--- config.mk ---
export PLATFORM = asap7
export DESIGN_NAME = r2mdc_stage_ctrl
export DESIGN_NICKNAME = d
export VERILOG_FILES = /design/src/rtl/r2mdc_stage_ctrl.sv
export SDC_FILE = /design/constraint.sdc
export NUM_CORES = 1
export LEC_CHECK = 0
export BUFFER_PORTS_ARGS = -buffer_cell BUFx2_ASAP7_75t_R
export CAP_MARGIN = 20
export CORE_MARGIN = 1
export CORE_UTILIZATION = 44
export CORNER = TC
export CTS_CLUSTER_SIZE = 16
export DETAILED_ROUTE_END_ITERATION = 7
export PLACE_DENSITY = 0.66
export SYNTH_ARGS = -nofsm -noshare
export SYNTH_HDL_FRONTEND = slang
export SYNTH_SLANG_ARGS = --single-unit
--- constraint.sdc ---
# times in ps, capacitances in fF
create_clock -name clk -period 230 [get_ports clk]
set_input_delay 23 -clock clk [delete_from_list [all_inputs] [get_ports clk]]
set_output_delay 23 -clock clk [all_outputs]
set_load 0.5 [all_outputs]
--- src/rtl/r2mdc_stage_ctrl.sv ---
`default_nettype none
// ============================================================================
// Module   : r2mdc_stage_ctrl
// Purpose  : Sequencer for one R2MDC stage. It splits each 2D-sample block of
//            an N-point frame into a delay-line fill phase and a butterfly
//            compute phase. Optional macro: R2MDC_CTRL_AUTORESTART_EN
//            (frames stream back-to-back without a new start).
// Revision : 1.0 - initial release
// ============================================================================
module r2mdc_stage_ctrl #(
    parameter int N     = 16,
    parameter int D     = 8,
    parameter int LOG2N = $clog2(N),
    parameter int DW    = $clog2(D)
) (
    input  logic             clk,
    input  logic             rst,
    input  logic             start,
    input  logic             in_valid,
    output logic             in_ready,
    output logic             busy,
    output logic             dl_wr_en,
    output logic [DW-1:0]    dl_addr,
    output logic             bf_en,
    output logic [LOG2N-2:0] tw_addr,
    output logic             out_valid,
    output logic             frame_done
);

    localparam logic [1:0]       c_ST_IDLE    = 2'd0;
    localparam logic [1:0]       c_ST_FILL    = 2'd1;
    localparam logic [1:0]       c_ST_COMPUTE = 2'd2;
    localparam logic [LOG2N-1:0] c_CNT_LAST   = LOG2N'(N - 1);
    localparam logic [DW-1:0]    c_K_LAST     = DW'(D - 1);
    localparam int               c_TW_SHIFT   = LOG2N - 1 - DW;

    logic [1:0]       r_state;
    logic [LOG2N-1:0] r_cnt;
    logic             r_busy;
    logic             r_dl_wr_en;
    logic [DW-1:0]    r_dl_addr;
    logic             r_bf_en;
    logic [LOG2N-2:0] r_tw_addr;
    logic             r_out_valid;
    logic             r_last;
    logic             r_frame_done;

    logic             w_accept;
    logic [DW-1:0]    w_k;
    logic             w_k_last;
    logic             w_cnt_last;
    logic [LOG2N-2:0] w_tw;

    assign in_ready   = (r_state != c_ST_IDLE);
    assign w_accept   = in_valid & in_ready;
    assign w_k        = r_cnt[DW-1:0];
    assign w_k_last   = (w_k == c_K_LAST);
    assign w_cnt_last = (r_cnt == c_CNT_LAST);

    // Twiddle index k * N/(2D): a pure left shift since both are powers of two.
    generate
        if (c_TW_SHIFT == 0) begin : g_tw_noshift
            assign w_tw = w_k;
        end else begin : g_tw_shift
            assign w_tw = {w_k, {c_TW_SHIFT{1'b0}}};
        end
    endgenerate

    always_ff @(posedge clk) begin
        if (rst) begin
            r_state      <= c_ST_IDLE;
            r_cnt        <= '0;
            r_busy       <= 1'b0;
            r_dl_wr_en   <= 1'b0;
            r_dl_addr    <= '0;
            r_bf_en      <= 1'b0;
            r_tw_addr    <= '0;
            r_out_valid  <= 1'b0;
            r_last       <= 1'b0;
            r_frame_done <= 1'b0;
        end else begin
            r_dl_wr_en   <= 1'b0;
            r_bf_en      <= 1'b0;
            r_last       <= 1'b0;
            // Second pipeline slot lines up with the registered butterfly output.
            r_out_valid  <= r_bf_en;
            r_frame_done <= r_last;

            case (r_state)
                c_ST_IDLE: begin
                    if (start) begin
                        r_state <= c_ST_FILL;
                        r_busy  <= 1'b1;
                        r_cnt   <= '0;
                    end
                end

                c_ST_FILL: begin
                    if (w_accept) begin
                        r_dl_wr_en <= 1'b1;
                        r_dl_addr  <= w_k;
                        r_cnt      <= r_cnt + 1'b1;
                        if (w_k_last) begin
                            r_state <= c_ST_COMPUTE;
                        end
                    end
                end

                c_ST_COMPUTE: begin
                    if (w_accept) begin
                        r_bf_en   <= 1'b1;
                        r_dl_addr <= w_k;
                        r_tw_addr <= w_tw;
                        r_cnt     <= r_cnt + 1'b1;
                        if (w_cnt_last) begin
                            r_last  <= 1'b1;
`ifdef R2MDC_CTRL_AUTORESTART_EN
                            r_state <= c_ST_FILL;
`else
                            r_state <= c_ST_IDLE;
                            r_busy  <= 1'b0;
`endif
                        end else if (w_k_last) begin
                            r_state <= c_ST_FILL;
                        end
                    end
                end

                default: begin
                    r_state <= c_ST_IDLE;
                    r_busy  <= 1'b0;
                end
            endcase
        end
    end

    assign busy       = r_busy;
    assign dl_wr_en   = r_dl_wr_en;
    assign dl_addr    = r_dl_addr;
    assign bf_en      = r_bf_en;
    assign tw_addr    = r_tw_addr;
    assign out_valid  = r_out_valid;
    assign frame_done = r_frame_done;

endmodule
`default_nettype wire

==> impl_metrics.json, run 1 <==
{
  "cp_max_fo": 6,
  "hold_ws_ps": 12.8,
  "hpwl_um": 151,
  "peakVddDrop_mv": 5.03,
  "clk_latency_ps": 45,
  "die_x_um": 7.26,
  "outcome": "finished clean",
  "finalSetupViolCount": 0,
  "timing.rr.start": "r_state[0]",
  "grt_use_total_pct": 4.81,
  "fmax_mhz": 4710,
  "pin_count": 16,
  "ys_seq_area_share_pct": 43.1,
  "hp-class": "input port to register",
  "cts_buffers": 3,
  "placed_area_um2": 14.2,
  "n_antenna_cell": 0,
  "routed_wirelength_um": 189,
  "fp-row-count": 19,
  "die_area_um2": 52.7,
  "fin_crit_sh_pct": 92.4,
  "route.detailed.drc": 0,
  "startpoint": "r_state[0]",
  "clockBufferDepth": 2,
  "arrival_ps": 246,
  "final_util_pct": 54.8,
  "drt-pass1-iter-count": 2,
  "drive_above_1_share_pct": 39.5,
  "wl_per_cell_um": 1.24,
  "cts_num_sinks": 18,
  "ys_top_cells_by_count": "DFFHQNx1, INVx1, OA211x2, NAND2x1, OA21x2",
  "synth-seq-cells": 18,
  "root_buffer": "BUFx2",
  "clk_pin_slew_worst_paths_ps": 31,
  "grt_max_degree": 11,
  "antenna_left": 0,
  "min_period_ps": 212,
  "syn-cell-area_um2": 12.2,
  "fin_nets": 119,
  "hold_start": "rst",
  "die_h_um": 7.26,
  "finalClockSkew_ps": 3.31,
  "grt_pass1_wl_um": 322,
  "leakagePower_nw": 13.0,
  "final_area_um2": 14.6,
  "synthArstFlopShare_pct": 0,
  "grt_pass1_vias": 762,
  "end_kind": "register",
  "crit_type": "register to register",
  "start_util_pct": 45.8,
  "maxSlewHeadroom_pct": 76.5,
  "powerDensity_nw_per_um2": 11600,
  "synthFlopType": "DFFHQNx1",
  "vias": 799,
  "area_growth_pct": 19.6,
  "worst_pin_slew_ps": 75.3,
  "yosysWarnings": 1,
  "netlist_top_cells_area": "DFFHQNx1, OA211x2, INVx1, NAND2x1, OA21x2",
  "setup_tns_ps": 0,
  "cts_tree": "done",
  "synth_cells": 95,
  "ys_types": 24,
  "synth_top_area_cell": "DFFHQNx1",
  "place.gp.congestion": 0.464,
  "synth_top_area_share_pct": 43.1,
  "core_area_um2": 26.6,
  "grt_overflow_total": 0,
  "start_kind": "register",
  "syn_area_per_cell_um2": 0.128,
  "ctsHtreeMaxLevel": 1,
  "rsz0062_at_grt": "no",
  "syn_nets": 99,
  "viasPerCell": 5.26,
  "maxCapViolCount": 0,
  "initialDrtViolationCount": 8,
  "crit_required_ps": 264,
  "portBuffers": 15,
  "hold_viol_final": 0,
  "report.final.slew_viol_count": 0
}
## cells by family after synthesis
family | share of synthesized area, %
AOI/OAI and AO/OA | 19.8
DFF | 43.1
and+or+nand+nor | 23.2
xor gates and xnor gates | 1.32
buffers and inverters | 12.6
## per-layer routing
metal | global-route usage (%) | wire length, µm | up-vias
M1 | - | - | 347
M2 | 9.99 | 78 | 406
M3 | 9.56 | 88 | 33
M4 | 2.68 | 14 | 13
M5 | 1.33 | 7 | 0
M6 | 0 | 0 | 0
M7 | 0 | 0 | -
## per-stage QoR
step	instances	worst slack, ps	power [mW]
floorplan	95	28.0	0.119
global placement	147	18.6	0.123
detailed placement	147	17.8	0.123
CTS	152	16.3	0.171
global route	152	10.6	0.175
finish	152	17.5	0.169
## sequential cells by signal, indices dropped and copies added, names as in the netlist, 2 cells and up
name     count
r_cnt        4
dl_addr      3
tw_addr      3
r_state      2
## final timing paths
check | end | slack, ps | depth (start not counted)
worst max register to register | r_cnt[3] | 18 | 5
worst min-delay path | r_cnt[0] | 13 | 3
worst max-delay path | r_cnt[3] | 18 | 5
worst min register to register | frame_done | 49 | 1
## worst max-delay path: stages, from the launching register on
cell	delay [ps]
DFFHQNx1	70
BUFx3	30
NAND2x1	9
OA211x2	46
OAI21x1	17
AND3x2	29
## placed cells by master (no fill, tap or decap)
master    instances
AND2x2            1
AND2x4            1
AND3x1            3
AND3x2            1
AND4x1            1
AND5x1            1
AO21x1            3
AOI21x1           2
BUFx2            19
BUFx3             6
BUFx4f            1
DFFHQNx1         18
INVx1            18
NAND2x1           8
NOR2x1            4
NOR3x1            2
OA211x2           9
OA21x2            5
OAI21x1           3
OR2x2             1
OR3x1             4
OR4x1             2
XOR2x2            1
## timing repair
| action | 4_1_cts | 5_1_grt |
|---|---|---|
| hold endpoints to repair | 4 | 0 |
| hold buffers | 1 | 0 |
| setup buffers | 0 | 0 |
| gates resized for setup | 0 | 0 |
## power breakdown
part           internal, mW  switching (mW)  leakage, nW  total [mW]
Combinational        0.0113          0.0110         8.66      0.0224
Sequential           0.0950         0.00176         3.97      0.0968
Clock                0.0214          0.0283        0.341      0.0497
## layout make-up
type	instances	area (µm²)
clock buffers	4	0.335
well taps	38	1.11
multi-input cells	52	5.39
flip-flops and latches	18	5.25
fillers	141	12.0
inverters	18	0.787
repair buffers	22	1.69
No activity file was read; power rests on OpenSTA's default activity.
==> inputs of run 2 (changes only) <==
REMOVE_ABC_BUFFERS = 1   (was default)
==> run 2 against run 1 <==
Compared with the run above:
- cell count shrank 1.3%
- register-to-register slack worse by 9 ps
- setup slack got worse by 8.7 ps
- via count is 2.0% higher
- global-route usage rose by 0.25 points
- design area decreased by 1.1%
- clock-buffer cell count unchanged
==> impl_metrics.json, run 2 (synthesized netlist as in run 1, its figures left out) <==
{
  "outcome": "finished clean",
  "cts_setup_buffers": 0,
  "maxSlewHeadroom_pct": 76.8,
  "pin_count": 16,
  "hpwl_um": 147,
  "drive_above_1_share_pct": 39.3,
  "finalClockSkew_ps": 3.65,
  "drt-pass1-iter-count": 2,
  "die_x_um": 7.26,
  "vias": 815,
  "cts_num_sinks": 18,
  "route.m3.wl_um": 90,
  "grt_pass1_wl_um": 324,
  "min_period_ps": 221,
  "hold_viol_final": 0,
  "m4_length_um": 10,
  "clockBufferDepth": 2,
  "report.final.slew_viol_count": 0,
  "clk_pin_slew_worst_paths_ps": 31,
  "top_layer": "M5",
  "setup_tns_ps": 0,
  "top_register": "r_cnt",
  "fin_crit_sh_pct": 96.2,
  "r2r_slack_ps": 9,
  "fin_nets": 117,
  "maxCapViolCount": 0,
  "grt_max_degree": 11,
  "hold_ws_ps": 8.98,
  "ctsHtreeMaxLevel": 1,
  "viasPerCell": 5.43,
  "final_cell_mix": "BUFx2, INVx1, DFFHQNx1, OA211x2, NAND2x1",
  "leakagePower_nw": 12.8,
  "peakVddDrop_mv": 4.66,
  "routed_wirelength_um": 190,
  "cts_buffers": 3,
  "cp_max_fo": 8,
  "wl_m2_um": 78,
  "wl_per_cell_um": 1.27,
  "finalPower_mw": 0.168,
  "fp-row-count": 19,
  "placed_cells": 145,
  "root_buffer": "BUFx2",
  "hp-class": "input port to register",
  "start_util_pct": 45.8,
  "powerDensity_nw_per_um2": 11700,
  "clk_latency_ps": 45,
  "reg2regPathDepth": 5,
  "area_growth_pct": 18.3,
  "n_antenna_cell": 0,
  "start_kind": "register",
  "arrival_ps": 256,
  "final_common_cell": "BUFx2",
  "crit_type": "register to register",
  "portBuffers": 15,
  "finalSetupViolCount": 0,
  "antenna_left": 0,
  "crit_required_ps": 265,
  "grt_use_total_pct": 5.06,
  "die_h_um": 7.26,
  "rsz0062_at_grt": "no",
  "largest_register_ffs": 4,
  "grt_pass1_vias": 765,
  "place.gp.congestion": 0.462,
  "whs_path_depth": 2,
  "fmax_mhz": 4520,
  "layout.cells.non_filler": 150,
  "grt_overflow_total": 0,
  "multiInputGateArea_um2": 5.39,
  "route.detailed.drc": 0,
  "worst_pin_slew_ps": 74.3,
  "register_area_um2": 5.26,
  "cts_tree": "done",
  "end_kind": "register",
  "nFillCells": 159,
  "core_area_um2": 26.6,
  "die_area_um2": 52.7,
  "initialDrtViolationCount": 9
}
==> run 2: cell types whose count changed in the layout (fill, tap and decap cells not counted), sizes merged <==
cell,change
BUF,-2
==> run 2: timing repair <==
action / CTS / global route
setup endpoints to repair: 0 / 2
hold endpoints to repair: 5 / 0
hold buffers: 1 / 0
gates resized for setup: 0 / 1
==> run 2: metrics by stage <==
step	cell area, µm²	setup slack [ps]	utilization, %
floorplan	11.4	7.60	-
global placement	14.0	8.02	52.6
detailed placement	14.0	2.93	52.6
CTS	14.4	3.27	54.1
global route	14.4	3.33	54.2
finish	14.4	8.81	54.2
==> run 2: path summary, 6_finish.rpt <==
kind,start,end
worst min-delay path,in_valid,dl_wr_en
worst max register to register,r_state[0],r_cnt[3]
worst max-delay path,r_state[0],r_cnt[3]
worst min register to register,r_last,frame_done
==> run 2: worst max-delay path, cell delays in order (launching register included) <==
cell      delay [ps]
DFFHQNx2          81
BUFx3             31
NAND2x1           12
OA211x2           39
OR3x1             21
AND3x2            27
==> run 2: report_power, final <==
part	internal, mW	switching (mW)	leakage, nW
clock network	0.0214	0.0288	0.341
logic	0.0102	0.0100	8.46
registers	0.0951	0.00243	4.03
==> run 2: area by class of cell <==
class                      count  area share (%)
tap                           38            7.69
timing repair buffer          20            10.5
clock buffer                   4            2.33
sequential                    18            36.5
inverter                      18            5.47
multi-input combinational     52            37.4
==> run 2: metal layers <==
metal | global-route usage [%] | vias to the layer above
M2 | 10.8 | 426
M6 | 0 | 0
M5 | 3.32 | 0
M1 | - | 343
M7 | 0 | -
M3 | 9.31 | 33
M4 | 1.62 | 13
